`src/rtl/alu_seq.sv`:
```
// alu_seq: multi-cycle ALU with a registered carry flag, a zero flag,
// iterative shifts, an iterative shift-add multiplier and valid/ready
// handshakes on both sides. Only one operation is in flight at a time.
module alu_seq #(
  parameter int WIDTH = 8
) (
  input  logic             clk_i,
  input  logic             rst_n_i,
  input  logic             valid_i,
  output logic             ready_o,
  input  logic [3:0]       op_i,
  input  logic             cf_sel_i,
  input  logic [WIDTH-1:0] oprnd_0_i,
  input  logic [WIDTH-1:0] oprnd_1_i,
  output logic             valid_o,
  input  logic             ready_i,
  output logic [WIDTH-1:0] alu_result_o,
  output logic [WIDTH-1:0] alu_result_hi_o,
  output logic             cf_o,
  output logic             zf_o,
  output logic             err_o
);

  localparam int SHW = $clog2(WIDTH);

  localparam logic [3:0] OP_ADD = 4'd0;
  localparam logic [3:0] OP_SUB = 4'd1;
  localparam logic [3:0] OP_AND = 4'd2;
  localparam logic [3:0] OP_OR  = 4'd3;
  localparam logic [3:0] OP_XOR = 4'd4;
  localparam logic [3:0] OP_INV = 4'd5;
  localparam logic [3:0] OP_SHL = 4'd6;
  localparam logic [3:0] OP_SHR = 4'd7;
  localparam logic [3:0] OP_SAR = 4'd8;
  localparam logic [3:0] OP_MUL = 4'd9;

  // Counter is one bit wider than a shift distance so it can hold WIDTH
  // (WIDTH is a power of two, so WIDTH == 1 << SHW).
  localparam logic [SHW:0]       CNT_ONE  = {{SHW{1'b0}}, 1'b1};
  localparam logic [SHW:0]       CNT_W    = {1'b1, {SHW{1'b0}}};
  localparam logic [SHW-1:0]     DIST_0   = {SHW{1'b0}};
  localparam logic [WIDTH-1:0]   ZERO_W   = {WIDTH{1'b0}};

  typedef enum logic [1:0] {
    ST_IDLE  = 2'd0,
    ST_SHIFT = 2'd1,
    ST_MUL   = 2'd2,
    ST_DONE  = 2'd3
  } state_t;

  // Zero flag covers both result halves.
  function automatic logic f_is_zero(input logic [WIDTH-1:0] lo,
                                     input logic [WIDTH-1:0] hi);
    f_is_zero = ((lo | hi) == ZERO_W);
  endfunction

  // Registered state and outputs
  state_t             r_state;
  logic               r_ready;
  logic               r_valid;
  logic               r_cf;
  logic               r_zf;
  logic               r_err;
  logic [WIDTH-1:0]   r_res;
  logic [WIDTH-1:0]   r_res_hi;
  logic [WIDTH-1:0]   r_work;    // shift working value, or multiplicand
  logic [3:0]         r_op;
  logic [SHW:0]       r_cnt;
  logic [2*WIDTH-1:0] r_acc;     // {partial product high, remaining multiplier}

  // Combinational datapath
  logic               w_accept;
  logic               w_cin;
  logic               w_is_shift;
  logic [SHW-1:0]     w_dist;
  logic [WIDTH:0]     w_add;
  logic [WIDTH:0]     w_sub;
  logic [WIDTH-1:0]   w_alu_res;
  logic               w_alu_cf;
  logic               w_alu_err;
  logic [WIDTH-1:0]   w_shift_next;
  logic               w_shift_out;
  logic [WIDTH:0]     w_mul_sum;
  logic [2*WIDTH-1:0] w_mul_next;
  logic               w_fin;
  logic [WIDTH-1:0]   w_fin_lo;
  logic [WIDTH-1:0]   w_fin_hi;
  logic               w_fin_cf;
  logic               w_fin_err;

  assign w_accept   = (r_state == ST_IDLE) & r_ready & valid_i;
  assign w_dist     = oprnd_1_i[SHW-1:0];
  assign w_is_shift = (op_i == OP_SHL) | (op_i == OP_SHR) | (op_i == OP_SAR);
  assign w_cin      = cf_sel_i & r_cf;

  // Single-cycle ALU result and flags for the request presented at the inputs
  always_comb begin
    w_add     = {1'b0, oprnd_0_i} + {1'b0, oprnd_1_i} + {ZERO_W, w_cin};
    w_sub     = {1'b0, oprnd_0_i} - {1'b0, oprnd_1_i} - {ZERO_W, w_cin};
    w_alu_res = ZERO_W;
    w_alu_cf  = r_cf;
    w_alu_err = 1'b0;
    case (op_i)
      OP_ADD: begin
        w_alu_res = w_add[WIDTH-1:0];
        w_alu_cf  = w_add[WIDTH];
      end
      OP_SUB: begin
        // The extra top bit of the wide difference is the borrow.
        w_alu_res = w_sub[WIDTH-1:0];
        w_alu_cf  = w_sub[WIDTH];
      end
      OP_AND: w_alu_res = oprnd_0_i & oprnd_1_i;
      OP_OR:  w_alu_res = oprnd_0_i | oprnd_1_i;
      OP_XOR: w_alu_res = oprnd_0_i ^ oprnd_1_i;
      OP_INV: w_alu_res = ~oprnd_0_i;
      // Zero-distance shifts finish immediately with operand a unchanged.
      OP_SHL, OP_SHR, OP_SAR, OP_MUL: w_alu_res = oprnd_0_i;
      default: begin
        w_alu_res = ZERO_W;
        w_alu_err = 1'b1;
      end
    endcase
  end

  // One-bit shift step applied to the working value while in SHIFT
  always_comb begin
    w_shift_next = r_work;
    w_shift_out  = 1'b0;
    case (r_op)
      OP_SHL: begin
        w_shift_next = {r_work[WIDTH-2:0], 1'b0};
        w_shift_out  = r_work[WIDTH-1];
      end
      OP_SHR: begin
        w_shift_next = {1'b0, r_work[WIDTH-1:1]};
        w_shift_out  = r_work[0];
      end
      OP_SAR: begin
        w_shift_next = {r_work[WIDTH-1], r_work[WIDTH-1:1]};
        w_shift_out  = r_work[0];
      end
      default: begin
        w_shift_next = r_work;
        w_shift_out  = 1'b0;
      end
    endcase
  end

  // One shift-add multiplier iteration: add multiplicand when the current
  // multiplier bit is set, then shift the whole accumulator right by one
  always_comb begin
    w_mul_sum  = {1'b0, r_acc[2*WIDTH-1:WIDTH]}
               + ({(WIDTH+1){r_acc[0]}} & {1'b0, r_work});
    w_mul_next = {w_mul_sum, r_acc[WIDTH-1:1]};
  end

  // Decide whether this edge enters DONE, and with which result and flags
  always_comb begin
    w_fin     = 1'b0;
    w_fin_lo  = w_alu_res;
    w_fin_hi  = ZERO_W;
    w_fin_cf  = r_cf;
    w_fin_err = 1'b0;
    case (r_state)
      ST_IDLE: begin
        if (w_accept && (op_i != OP_MUL) && !(w_is_shift && (w_dist != DIST_0))) begin
          w_fin     = 1'b1;
          w_fin_lo  = w_alu_res;
          w_fin_cf  = w_alu_cf;
          w_fin_err = w_alu_err;
        end else begin
          w_fin     = 1'b0;
        end
      end
      ST_SHIFT: begin
        w_fin    = (r_cnt == CNT_ONE);
        w_fin_lo = w_shift_next;
        w_fin_cf = w_shift_out;
      end
      ST_MUL: begin
        w_fin    = (r_cnt == CNT_ONE);
        w_fin_lo = w_mul_next[WIDTH-1:0];
        w_fin_hi = w_mul_next[2*WIDTH-1:WIDTH];
        w_fin_cf = |w_mul_next[2*WIDTH-1:WIDTH];
      end
      default: begin
        w_fin    = 1'b0;
      end
    endcase
  end

  // Control FSM, iteration registers and registered result/flag outputs
  always_ff @(posedge clk_i or negedge rst_n_i) begin
    if (!rst_n_i) begin
      r_state  <= ST_IDLE;
      r_ready  <= 1'b0;
      r_valid  <= 1'b0;
      r_cf     <= 1'b0;
      r_zf     <= 1'b0;
      r_err    <= 1'b0;
      r_res    <= ZERO_W;
      r_res_hi <= ZERO_W;
      r_work   <= ZERO_W;
      r_op     <= 4'd0;
      r_cnt    <= {(SHW+1){1'b0}};
      r_acc    <= {(2*WIDTH){1'b0}};
    end else begin
      case (r_state)
        ST_IDLE: begin
          if (w_accept) begin
            r_ready <= 1'b0;
            r_op    <= op_i;
            r_work  <= oprnd_0_i;
            r_acc   <= {ZERO_W, oprnd_1_i};
            if (w_fin) begin
              r_state <= ST_DONE;
            end else if (op_i == OP_MUL) begin
              r_state <= ST_MUL;
              r_cnt   <= CNT_W;
            end else begin
              r_state <= ST_SHIFT;
              r_cnt   <= {1'b0, w_dist};
            end
          end else begin
            // Ready rises on the first edge after reset and stays up in IDLE.
            r_ready <= 1'b1;
          end
        end
        ST_SHIFT: begin
          r_work <= w_shift_next;
          r_cnt  <= r_cnt - CNT_ONE;
          if (w_fin) begin
            r_state <= ST_DONE;
          end else begin
            r_state <= ST_SHIFT;
          end
        end
        ST_MUL: begin
          r_acc <= w_mul_next;
          r_cnt <= r_cnt - CNT_ONE;
          if (w_fin) begin
            r_state <= ST_DONE;
          end else begin
            r_state <= ST_MUL;
          end
        end
        ST_DONE: begin
          // Hold everything until downstream takes the result; valid_i is
          // not looked at here, so nothing is accepted on the retire edge.
          if (ready_i) begin
            r_state <= ST_IDLE;
            r_valid <= 1'b0;
            r_ready <= 1'b1;
          end else begin
            r_state <= ST_DONE;
          end
        end
        default: begin
          r_state <= ST_IDLE;
          r_valid <= 1'b0;
          r_ready <= 1'b0;
        end
      endcase

      // Result registers and cf change only on entry to DONE.
      if (w_fin) begin
        r_res    <= w_fin_lo;
        r_res_hi <= w_fin_hi;
        r_cf     <= w_fin_cf;
        r_zf     <= f_is_zero(w_fin_lo, w_fin_hi);
        r_err    <= w_fin_err;
        r_valid  <= 1'b1;
      end
    end
  end

  assign ready_o         = r_ready;
  assign valid_o         = r_valid;
  assign alu_result_o    = r_res;
  assign alu_result_hi_o = r_res_hi;
  assign cf_o            = r_cf;
  assign zf_o            = r_zf;
  assign err_o           = r_err;

endmodule

```
`config.mk`:
```
export PLATFORM = asap7
export DESIGN_NAME = alu_seq
export DESIGN_NICKNAME = d
export VERILOG_FILES = /design/src/rtl/alu_seq.sv
export SDC_FILE = /design/constraint.sdc
export NUM_CORES = 1
export LEC_CHECK = 0
export ABC_AREA = 1
export BUFFER_PORTS_ARGS = -buffer_cell BUFx2_ASAP7_75t_R
export CAP_MARGIN = 5
export CORE_ASPECT_RATIO = 1.5
export CORE_UTILIZATION = 55
export CORNER = BC
export CTS_CLUSTER_SIZE = 40
export DETAILED_ROUTE_END_ITERATION = 7
export PLACE_DENSITY_LB_ADDON = 0.12
export SYNTH_ARGS = -nofsm -noshare
export SYNTH_HDL_FRONTEND = slang
export SYNTH_SLANG_ARGS = --single-unit
```
`constraint.sdc`:
```
# times in ps, capacitances in fF
create_clock -name clk_i -period 360 [get_ports clk_i]
set_clock_uncertainty 10 [all_clocks]
set_input_delay 72 -clock clk_i [delete_from_list [all_inputs] [get_ports clk_i]]
set_output_delay 72 -clock clk_i [all_outputs]
set_load 1 [all_outputs]
```
* Word-level counts from Yosys, hierarchy flattened
Cells that the tools add are included.
Cells by class: $add $sub $neg 6, equality and inequality tests 22, muxes and demuxes 34, bitwise gates (word level) 11, reductions and logical operators 27
Operators by type and width (number):
- $pmux W8 S7 | 1
- $pmux W16 S2 | 1
- $pmux W8 S2 | 2
- $eq A4 B3 Y1 const B | 6
- $pmux W8 S3 | 1
- $mux W16 | 1
- $mux W8 | 2
- $or A8 B8 Y8 | 2
- $eq A4 B4 Y1 const B | 3
- $mux W4 | 3
- $reduce_bool A2 Y1 | 6
- $mux W1 | 11
- $mux W2 | 5
- $reduce_and A2 Y1 | 5
- $reduce_or A10 Y1 | 1
- $add A8 B8 Y9 | 1
- $add A8 B9 Y9 | 1
- $add A9 B1 Y9 | 1
- $and A9 B8 Y9 | 1
- $sub A8 B8 Y9 | 1
- $sub A9 B1 Y9 | 1
- $and A8 B8 Y8 | 1
- $eq A4 B1 Y1 const B | 2
- $eq A4 B2 Y1 const B | 2
- other kinds (26) | 39
Word-level totals: register bits after elaboration 55, word-level logic and storage cells 112

* Longest topological paths before layout
Gate-level depths: netlist of run 1.
word-level depth 11, depth in mapped cells 22, gate-level depth less buffers 21

* Least setup slack after synthesis of run 1
No wires, ideal clock.
path type register -> register, start point reg r_acc[0], end point reg r_zf, in the netlist zf_o, setup time 15.0 ps, arrival 384.9 ps, required time 335.0 ps, path slack -49.9 ps, cell stages (with the launch flop) 23, buffers on the path 1, period minus slack after synthesis 409.9 ps, path through DFFASRHQNx1 > BUFx3 > INVx1 > NAND2x1 > NOR2x1 > OA22x2 > MAJx2 > AO21x1 > OA211x2 > NOR2x1 > FAx1 > FAx1 > INVx1 > OR4x1 > NAND2x1 > NAND2x1 > NOR3x1 > NAND2x1 > NOR2x1 > NAND2x1 > NOR2x1 > NAND3x1 > OAI21x1
Between the ends: longest elaborated chain between the ends 5, elaborated cells between the ends (all ways) 6
RTL lines:
- start: declaration | RTL line 69 | logic [2*WIDTH-1:0] r_acc;
- start signal: assignment | RTL line 207 | r_acc <= {(2*WIDTH){1'b0}};
- start signal: assignment | RTL line 215 | r_acc <= {ZERO_W, oprnd_1_i};
- start signal: assignment | RTL line 240 | r_acc <= w_mul_next;
- $and A9 B8 Y9 (*) | RTL line 154 | + ({(WIDTH+1){r_acc[0]}} & {1'b0, r_work});
- $add A8 B9 Y9 (*) | RTL line 154
- $pmux W8 S2 or $mux W8 (tied branches) | RTL line 165 | case (r_state)
- $or A8 B8 Y8 (*) | RTL line 54 | f_is_zero = ((lo | hi) == ZERO_W);
- $logic_not A8 Y1 (*) | RTL line 54
- end signal: assignment | RTL line 271 | r_zf <= f_is_zero(w_fin_lo, w_fin_hi);
- end: declaration | RTL line 62 | logic r_zf;
Mark *: on every way between the ends. The rest lies on a longest branch, timed or not. A chain may end at the register's enable or synchronous reset.

* Worst setup path in the final report of run 1
Ends and elaborated chain as after synthesis.

==> run metrics, run 1 <==
vias in the first global route between 5000 and 6000; Layout Utilization 0.642; remaining global-route overflow 0; fin cells between 800 and 900; die height 16.3 um; die area between 150 and 200 um^2; clock-pin slew on the worst setup and hold paths around 23 ps; DR DRC count 0; total track usage 0.111; peak supply drop about 0.0065 V; Tot Pwr about 1.9 mW; Top FF cell, synth DFFASRHQNx1; Clock Tree Buf Depth 2; worst setup margin -28.3 ps; top post-synthesis cells by area DFFASRHQNx1 28%, NAND2x1 9.2%, NOR2x1 9.0%, AO21x1 7.1%, INVx1 6.5%; outcome finished, violations left; Cell Rows 52; Via-to-Cell Ratio 6.59; share of layout cells above drive strength 1 0.208; syn_area_per_cell between 0.1 and 0.15 um^2; total CTS buffers 5; Final setup viols 2; first-pass GRT wire length approximately 2700 um; RSZ-0062 raised after global routing true; slew margin rel. 0.361; TritonCTS clock tree done; area share of xor/xnor cells in the synthesized design 0.0343; worst skew pair latency between 40 and 50 ps; period utilization 1.08; fillers ~780; Fmax between 2000 and 3000 MHz; starting density of the core 0.564; LEAKAGE around 46 nW; area of the core roughly 130 um^2; Critical Path AT between 400 and 500 ps; Synth async-reset ratio 1.00; Final Max Slew Viols 0; largest net degree at the start of global routing 56; placed cell area approximately 84 um^2; leading area contributor after synthesis DFFASRHQNx1; drt pass-1 iters 3; post-synthesis cell area 74.8 um^2; Fin Setup TNS -42.7 ps; Die W ~12 um; Final Hold Fails 0; most frequent cell after synthesis INVx1; crit start category flop; nets@finish 780; share of the synthesized area in the top cell type 0.279; pwr dens between 20000 and 25000 nW/um^2; simple-gate portion of the synthesized area 0.308; final antenna diode count 0; YS warnings 1; design area 85.2 um^2; Root Driver BUFx4; Worst Tran Pin Value 205 ps; synthesized instance count 633; fin crit period slightly below 400 ps; Port Buf Inserts 45; routability cong. approximately 0.61; CP endpoint kind flop; DP HPWL ~1400 um; Synth top cells by count 111 x INVx1, 79 x NAND2x1, 77 x NOR2x1; P&R area growth vs syn 13.9%; total vias in the final route 5604; wire length per cell roughly 2.0 um; failing checks setup timing; post-route ant nets 0; largest family of logic cells by synthesized area simple AND/OR/NAND/NOR gates; Synth cell types 40; DRT iter0 DRCs approximately 80; hold crit path type reg -> reg; H-tree Lvls 2; register bit count reported by yosys between 50 and 60; Total Wirelength 1680 um; CTS sink count between 50 and 60; Compound-Gate Fraction of Synth Area 0.254; # IOs 46; CP Class reg -> reg; CP Max Fanout 3; dpl cells 840; max_cap viols 0; WP data required 383 ps; sequential area share after synthesis 0.279; adder-cell share of the synthesized area 0.0290
## worst paths after layout
kind                                         end  slack [ps]  depth (start not counted)             startpoint
min reg2reg                r_work[5]$_DFFE_PN0P_          30                          1  r_work[5]$_DFFE_PN0P_
max in group asynchronous   r_acc[3]$_DFFE_PN0P_         250                          1                rst_n_i
max                             zf_o$_DFFE_PN0P_         -28                         21   r_acc[0]$_DFFE_PN0P_
max reg2reg                     zf_o$_DFFE_PN0P_         -28                         21   r_acc[0]$_DFFE_PN0P_
min in group asynchronous   r_acc[9]$_DFFE_PN0P_          42                          1                rst_n_i
min                        r_work[5]$_DFFE_PN0P_          30                          1  r_work[5]$_DFFE_PN0P_
## what timing repair did
action,CTS,global route
pin swaps,3,0
cloned,0,0
gates resized for setup,0,1
hold buffers,0,0
endpoints found under the setup margin,2,2
setup buffers,3,0
## placed cells by master, fill, tap and decap left out, drive strengths merged
master and n:
AO221 1, NOR2 81, OR2 2, AND2 19, INV 120, BUF 76
NAND3 19, NOR3 5, AOI21 32, OAI22 1, XNOR2 3, AO22 3
OR3 2, MAJ 1, OR4 2, OA22 4, DFFASRHQN 55, FA 10
NAND2 81, AO21 61, CKINVDC 1, AND4 2, AOI22 11, OAI21 39
OA211 1, XOR2 13, TIEHI 55, AND3 24, OA21 16, AOI211 1
AO32 5
## routing by layer
| layer | global-route usage | wire (um) |
|---|---|---|
| M3 | 0.274 | 974 |
| M4 | 0.0176 | 127 |
| M5 | 0.0365 | 76 |
| M2 | 0.203 | 501 |
| M6 | 0 | 0 |
| M7 | 0 | 0 |
## state kept, by name, summed over array words and instances, names as in the netlist, 2 cells and up
signal and flops:
r_state 2, r_cnt 4, r_acc 16, r_work 8
r_op 4, alu_result_o 8, alu_result_hi_o 8
## per-stage QoR
stage               worst slack [ps]  hold slack (ps)
finish                         -28.3             30.0
global route                   -40.2             32.0
CTS                            -26.3             30.1
detailed placement             -24.0             29.6
global placement               -20.6             29.2
floorplan                      -31.7             26.9
## cell type report
class | count | area [um^2] | area share
Multi-Input combinational cell | 439 | 46.9 | 0.551
Sequential cell | 55 | 20.8 | 0.245
Timing Repair Buffer | 71 | 5.55 | 0.0652
Inverter | 118 | 5.47 | 0.0642
Tap cell | 104 | 3.03 | 0.0356
Tie cell | 55 | 2.41 | 0.0282
Clock buffer | 5 | 0.510 | 0.00599
Clock inverter | 3 | 0.481 | 0.00565
## report_power, final
part           total [mW]  internal (mW)  switching, mW  leakage, nW
sequential          0.469          0.367          0.102         6.14
combinational        1.27          0.524          0.747         39.2
clock               0.123         0.0400         0.0835        0.589
total                1.86          0.931          0.932         46.0
## cell families (layout without fill, tap and decap cells)
logic type / after synthesis / count (layout)
buf+inv: 138 / 197
fa+ha+maj: 11 / 11
xor+xnor: 16 / 16
compound gates: 175 / 175
other cells: 1 / 55
simple gates: 237 / 237
flops: 55 / 55
## critical path, cell delays in order, from the launching register on
cell	delay, ps
DFFASRHQNx1	55
INVx5	9
NAND2x2	9
NOR2x1	8
OA22x2	20
MAJx2	19
AO21x1	15
OA211x2	26
NOR2x1	12
FAx1	23
FAx1	43
INVx1	13
OR4x1	26
NAND2x1	10
NAND2x1	12
NOR3x1	10
NAND2x1	9
NOR2x1	10
NAND2x1	8
NOR2x1	10
NAND3x1	8
OAI21x1	9
Note: power is estimated with default switching activity, not from simulation.
==> run 2, diff against run 1 <==
--- a/config.mk
+++ b/config.mk
@@ -6,14 +6,15 @@
 export NUM_CORES = 1
 export LEC_CHECK = 0
 export ABC_AREA = 1
-export BUFFER_PORTS_ARGS = -buffer_cell BUFx2_ASAP7_75t_R
 export CAP_MARGIN = 5
 export CORE_ASPECT_RATIO = 1.5
-export CORE_UTILIZATION = 55
+export CORE_UTILIZATION = 58
 export CORNER = BC
 export CTS_CLUSTER_SIZE = 40
 export DETAILED_ROUTE_END_ITERATION = 7
+export DONT_BUFFER_PORTS = 1
 export PLACE_DENSITY_LB_ADDON = 0.12
 export SYNTH_ARGS = -nofsm -noshare
 export SYNTH_HDL_FRONTEND = slang
 export SYNTH_SLANG_ARGS = --single-unit
+export TNS_END_PERCENT = 50
==> run 2 against run 1 <==
The flow still finishes with violations (setup timing). Non-clock buffer count decreased by 46. Total power down 1.6%. Die area down 4.4%. Critical path depth unchanged. Global-route usage increased by 0.32 points. Maximum frequency decreased by 0.81%. Hold slack lost 14 ps. Largest power group unchanged. First-iteration DRC count grew 8.9%.
==> run metrics, run 2 (synthesis gave the netlist of run 1 again) <==
wire length per cell 2.02 um (was 1.98 um); hold crit path type in -> async (was reg -> reg); Cell Rows 51 (was 52); die height 15.9 um (was 16.3 um); DR DRC count 0 (unchanged); total vias in the final route 5437 (was 5604); Worst Path Buf+Inv 2 (unchanged); placed cell area 80.6 um^2 (was 84.0 um^2); clock-pin slew on the worst setup and hold paths 24 ps (was 23 ps); worst setup margin -31.5 ps (was -28.3 ps); Via-to-Cell Ratio 6.78 (was 6.59); Root Driver BUFx4 (unchanged); LEAKAGE 43.9 nW (was 46.0 nW); nets@finish 734 (was 780); largest net degree at the start of global routing 46 (was 56); most frequent cells in the layout 110 x INVx1, 78 x NAND2x1, 77 x NOR2x1 (was 110 x INVx1, 78 x NAND2x1, 76 x NOR2x1); Reg with most FFs r_acc (unchanged); total track usage 0.115 (was 0.111); design area 81.8 um^2 (was 85.2 um^2); share of layout cells above drive strength 1 0.154 (was 0.208); fillers 727 (was 782); dpl cells 792 (was 840); M4 Usage GRT 0.0234 (was 0.0176); outcome finished, violations left (unchanged); gate family responsible for the most delay along the worst path simple AND/OR/NAND/NOR gates (unchanged); Fmax 2550 MHz (was 2580 MHz); max FFs per register 16 (unchanged); CP Max Fanout 3 (unchanged); vias in the first global route 5159 (was 5382); # IOs 46 (unchanged); WP data required 383 ps (about the same); DRT iter0 DRCs 86 (was 79); failing checks setup timing (unchanged); post-route ant nets 0 (unchanged); Final setup viols 2 (unchanged); Worst Tran Pin Value 165 ps (was 205 ps); pre-CTS WS -26.2 ps (was -24.0 ps); routability cong. 0.607 (was 0.610); H-tree Lvls 2 (unchanged); worst skew pair latency 46 ps (was 47 ps); RSZ-0062 raised after global routing true (unchanged); die area 179 um^2 (was 188 um^2); final antenna diode count 0 (unchanged); first-pass GRT wire length 2550 um (was 2650 um); remaining global-route overflow 0 (unchanged); Final Max Slew Viols 0 (unchanged); peak supply drop 0.00585 V (was 0.00654 V); DP HPWL 1350 um (was 1400 um); Register Area 20.8 um^2 (unchanged); M3 Track Usage GR 0.272 (was 0.274); max_cap viols 0 (unchanged); number of gates resized after CTS 0 (unchanged); Port Buf Inserts 0 (was 45); M2 Use GR 0.215 (was 0.203); drt pass-1 iters 3 (unchanged); fin cells 802 (was 850); P&R area growth vs syn 9.34% (was 13.9%); Post-CTS Setup Inserts 0 (was 3); period utilization 1.09 (was 1.08); CP cell instances INVx5 -> NAND2x2 -> NOR2x1 -> OA22x2 -> MAJx2 -> AO21x1 -> OA211x2 -> NOR2x1 -> FAx1 -> FAx1 -> INVx1 -> OR4x1 -> NAND2x1 -> NAND2x1 -> NOR3x1 -> NAND2x1 -> NOR2x1 -> NAND2x1 -> NOR2x1 -> NAND3x1 -> OAI21x1 (unchanged); Critical Path Max Stage Delay 55 ps (about the same); fin crit period 391 ps (was 388 ps); Total Wirelength 1620 um (was 1680 um); Final Hold Fails 0 (unchanged); CP Class reg -> reg (unchanged); TritonCTS clock tree done (unchanged); starting density of the core 0.588 (was 0.564); Worst path slowest cell DFFASRHQNx1 (unchanged); total CTS buffers 5 (unchanged); CTS sink count 55 (unchanged); Critical Path AT 415 ps (was 411 ps); pwr dens 22400 nW/um^2 (was 21900 nW/um^2); area of the core 127 um^2 (was 133 um^2); slew margin rel. 0.485 (was 0.361); Die W 11.3 um (was 11.5 um); most common cell after layout, fill and taps aside INVx1 (unchanged); multi-input combinational cell area 46.9 um^2 (about the same); Clock Tree Buf Depth 2 (unchanged); crit start category flop (unchanged); CP endpoint kind flop (unchanged); global routing's busiest layer M3 (unchanged)
-- run 2: changes by cell type in the layout (fill, tap and decap cells not counted), sizes merged --
cell,delta
BUF,-44
CKINVDC,-1
INV,-1
-- run 2: path summary, 6_finish.rpt --
path	from	to	slack [ps]	cells after the start
worst max-delay path	r_acc[0]$_DFFE_PN0P_	zf_o$_DFFE_PN0P_	-31	21
worst min-delay path	rst_n_i	cf_o$_DFFE_PN0P_	16	1
worst max register to register	r_acc[0]$_DFFE_PN0P_	zf_o$_DFFE_PN0P_	-31	21
worst min register to register	r_work[5]$_DFFE_PN0P_	r_work[5]$_DFFE_PN0P_	30	1
max in group asynchronous	rst_n_i	alu_result_hi_o[3]$_DFFE_PN0P_	267	1
min in group clk_i	op_i[3]	r_op[3]$_DFFE_PN0P_	16	1
-- run 2: stage by stage --
stage | hold slack (ps) | setup TNS, ps | total power [mW] | utilization
6_report | 16.1 | -50.0 | 1.83 | 0.643
5_1_grt | 14.9 | -74.6 | 1.90 | 0.643
4_1_cts | 15.8 | -46.5 | 1.83 | 0.643
2_1_floorplan | 26.9 | -39.7 | 1.51 | -
3_3_place_gp | 28.4 | -26.6 | 1.67 | 0.634
3_5_place_dp | 28.4 | -41.5 | 1.68 | 0.634
-- run 2: metal layers --
metal  wire, um  vias to the layer above
M1            -                     2082
M2          479                     2997
M3          921                      313
M4          139                       45
M5           84                        0
M6            0                        0
M7            0                        -
-- run 2: repair_timing --
action / CTS / global route
pin swaps: 2 / 0
setup endpoints to repair: 2 / 2
hold endpoints to repair: 45 / 0
hold buffers: 2 / 0
-- run 2: where the power goes --
| group | switching (mW) | internal [mW] | leakage (nW) | total, mW |
|---|---|---|---|---|
| combinational | 0.724 | 0.492 | 36.8 | 1.22 |
| clock | 0.0781 | 0.0735 | 0.919 | 0.152 |
| sequential | 0.0991 | 0.367 | 6.14 | 0.466 |
-- run 2: layout make-up --
cell class | count | area share
Clock buffer | 7 | 0.0119
Clock inverter | 1 | 0.00125
Inverter | 118 | 0.0668
Multi-Input combinational cell | 439 | 0.573
Sequential cell | 55 | 0.255
Tap cell | 102 | 0.0364
Tie cell | 55 | 0.0294
Timing Repair Buffer | 25 | 0.0264
==> run 3, diff against run 2 <==
--- a/config.mk
+++ b/config.mk
@@ -8,12 +8,12 @@
 export ABC_AREA = 1
 export CAP_MARGIN = 5
 export CORE_ASPECT_RATIO = 1.5
-export CORE_UTILIZATION = 58
+export CORE_UTILIZATION = 54
 export CORNER = BC
 export CTS_CLUSTER_SIZE = 40
 export DETAILED_ROUTE_END_ITERATION = 7
 export DONT_BUFFER_PORTS = 1
-export PLACE_DENSITY_LB_ADDON = 0.12
+export PLACE_DENSITY_LB_ADDON = 0.1
 export SYNTH_ARGS = -nofsm -noshare
 export SYNTH_HDL_FRONTEND = slang
 export SYNTH_SLANG_ARGS = --single-unit
==> run 3 against run 2 <==
The flow still finishes with violations (setup timing). Via count down 0.70%. Sequential power about the same. Sequential cell count unchanged. Clock power down 12%. Sequential share of layout area down 0.059 points. Wire length up 3.1%. Hold slack worse by 7.6 ps. Maximum frequency up 0.16%.
==> run metrics, run 3 (synthesis gave the netlist of run 1 again) <==
worst setup margin -30.9 ps (was -31.5 ps); DR DRC count 0 (unchanged); Die W 11.6 um (was 11.3 um); Total Wirelength 1680 um (was 1620 um); Port Buf Inserts 0 (unchanged); area of the core 137 um^2 (was 127 um^2); number of gates resized after CTS 0 (unchanged); die area 191 um^2 (was 179 um^2); clock-pin slew on the worst setup and hold paths 22 ps (was 24 ps); vias in the first global route 5270 (was 5159); Worst Path Buf+Inv 2 (unchanged); CP cell instances INVx5 -> NAND2x2 -> NOR2x1 -> OA22x2 -> MAJx2 -> AO21x1 -> OA211x2 -> NOR2x1 -> FAx1 -> FAx1 -> INVx1 -> OR4x1 -> NAND2x1 -> NAND2x1 -> NOR3x1 -> NAND2x1 -> NOR2x1 -> NAND2x1 -> NOR2x1 -> NAND3x1 -> OAI21x1 (unchanged); remaining global-route overflow 0 (unchanged); period utilization 1.09 (about the same); starting density of the core 0.547 (was 0.588); Worst path slowest cell DFFASRHQNx1 (unchanged); Register Area 20.8 um^2 (unchanged); Sw Share 0.496 (was 0.491); CTS sink count 55 (unchanged); outcome finished, violations left (unchanged); reg2reg path depth 21 (unchanged); Critical Path Max Stage Delay 55 ps (about the same); Final Max Slew Viols 0 (unchanged); failing checks setup timing (unchanged); H-tree Lvls 2 (unchanged); max_cap viols 0 (unchanged); Fmax 2560 MHz (was 2550 MHz); R2R Path End zf_o$_DFFE_PN0P_ (unchanged); Reg-to-Reg Start r_acc[0]$_DFFE_PN0P_ (unchanged); power share of the clock group 0.073 (was 0.083); final antenna diode count 0 (unchanged); CP endpoint kind flop (unchanged); Gate power share 0.672 (was 0.663); nets@finish 737 (was 734); share of layout cells above drive strength 1 0.158 (was 0.154); total vias in the final route 5399 (was 5437); P&R area growth vs syn 9.59% (was 9.34%); Psw 909 uW (was 901 uW); CP Class reg -> reg (unchanged); pwr dens 22400 nW/um^2 (about the same); crit start category flop (unchanged); most common cell after layout, fill and taps aside INVx1 (unchanged); DP HPWL 1390 um (was 1350 um); drt pass-1 iters 4 (was 3); Via-to-Cell Ratio 6.67 (was 6.78); Worst R2R Setup Slack -31 ps (about the same); most frequent cells in the layout 110 x INVx1, 78 x NAND2x1, 77 x NOR2x1 (unchanged); Final Hold Fails 0 (unchanged); Worst Tran Pin Value 95.8 ps (was 165 ps); die height 16.4 um (was 15.9 um); DRT iter0 DRCs 87 (was 86); Fin Hold WS 8.44 ps (was 16.1 ps); CP Max Fanout 3 (unchanged); Clock Tree Buf Depth 2 (unchanged); gate family responsible for the most delay along the worst path simple AND/OR/NAND/NOR gates (unchanged); TritonCTS clock tree done (unchanged); # IOs 46 (unchanged); Critical Path AT 413 ps (was 415 ps); WP data required 382 ps (was 383 ps); largest net degree at the start of global routing 27 (was 46); fin crit period 391 ps (about the same); fillers 810 (was 727); Cell Rows 53 (was 51); slew margin rel. 0.701 (was 0.485); part of the power in registers 0.255 (was 0.254); routability cong. 0.629 (was 0.607); wire length per cell 2.07 um (was 2.02 um); post-route ant nets 0 (unchanged); total track usage 0.111 (was 0.115); first-pass GRT wire length 2670 um (was 2550 um); internal power 924 uW (was 933 uW); max FFs per register 16 (unchanged); worst skew pair latency 46 ps (about the same); peak supply drop 0.00557 V (was 0.00585 V); LEAKAGE 43.9 nW (about the same); Reg with most FFs r_acc (unchanged); total CTS buffers 5 (unchanged); Final setup viols 2 (unchanged); RSZ-0062 raised after global routing true (unchanged); pre-CTS WS -25.9 ps (was -26.2 ps); hold crit path type in -> async (unchanged); multi-input combinational cell area 46.9 um^2 (unchanged); Root Driver BUFx4 (unchanged)
run 3: how the worst max path moves through the flow:
| stage | from | endpoint | slack, ps | cells after the start |
|---|---|---|---|---|
| global route | r_acc[0]$_DFFE_PN0P_ | zf_o$_DFFE_PN0P_ | -44 | 21 |
| finish | r_acc[0]$_DFFE_PN0P_ | zf_o$_DFFE_PN0P_ | -31 | 21 |
| detailed placement | r_acc[0]$_DFFE_PN0P_ | zf_o$_DFFE_PN0P_ | -26 | 21 |
| global placement | r_acc[0]$_DFFE_PN0P_ | zf_o$_DFFE_PN0P_ | -19 | 21 |
| CTS | r_acc[0]$_DFFE_PN0P_ | zf_o$_DFFE_PN0P_ | -30 | 21 |
| floorplan | r_acc[0]$_DFFE_PN0P_ | zf_o$_DFFE_PN0P_ | -32 | 22 |
run 3: per-stage QoR:
step / instance area, um^2 / std cells / utilization / total power, mW / TNS [ps]
floorplan: 77.3 / 687 / - / 1.51 / -39.7
global placement: 80.9 / 798 / 0.591 / 1.68 / -26.1
detailed placement: 80.9 / 798 / 0.591 / 1.69 / -40.6
CTS: 82.0 / 809 / 0.599 / 1.83 / -46.3
global route: 82.0 / 809 / 0.599 / 1.90 / -74.3
finish: 82.0 / 809 / 0.599 / 1.83 / -48.9
run 3: cell type report:
class / count / area share
Tap cell: 106 / 0.0377
Inverter: 118 / 0.0667
Timing Repair Buffer: 28 / 0.0293
Tie cell: 55 / 0.0293
Sequential cell: 55 / 0.254
Multi-Input combinational cell: 439 / 0.572
Clock buffer: 7 / 0.00996
Clock inverter: 1 / 0.00107
run 3: timing repair:
item,CTS,global route
hold buffers,3,0
endpoints found under the setup margin,2,2
pin swaps,1,0
setup buffers,0,0
hold endpoints to repair,5,0
run 3: routing by layer:
| metal | wire (um) | vias to the layer above | global-route usage |
|---|---|---|---|
| M4 | 132 | 48 | 0.0208 |
| M7 | 0 | - | 0 |
| M6 | 0 | 0 | 0 |
| M5 | 70 | 0 | 0.0337 |
| M1 | - | 2088 | - |
| M2 | 500 | 2979 | 0.207 |
| M3 | 971 | 284 | 0.272 |
run 3: power by group through the flow:
stage,Combinational [mW],Sequential (mW),Clock (mW)
2_1_floorplan,1.06,0.454,0
3_3_place_gp,1.21,0.473,0
3_5_place_dp,1.22,0.475,0
4_1_cts,1.23,0.468,0.133
5_1_grt,1.28,0.474,0.140
6_report,1.23,0.468,0.134
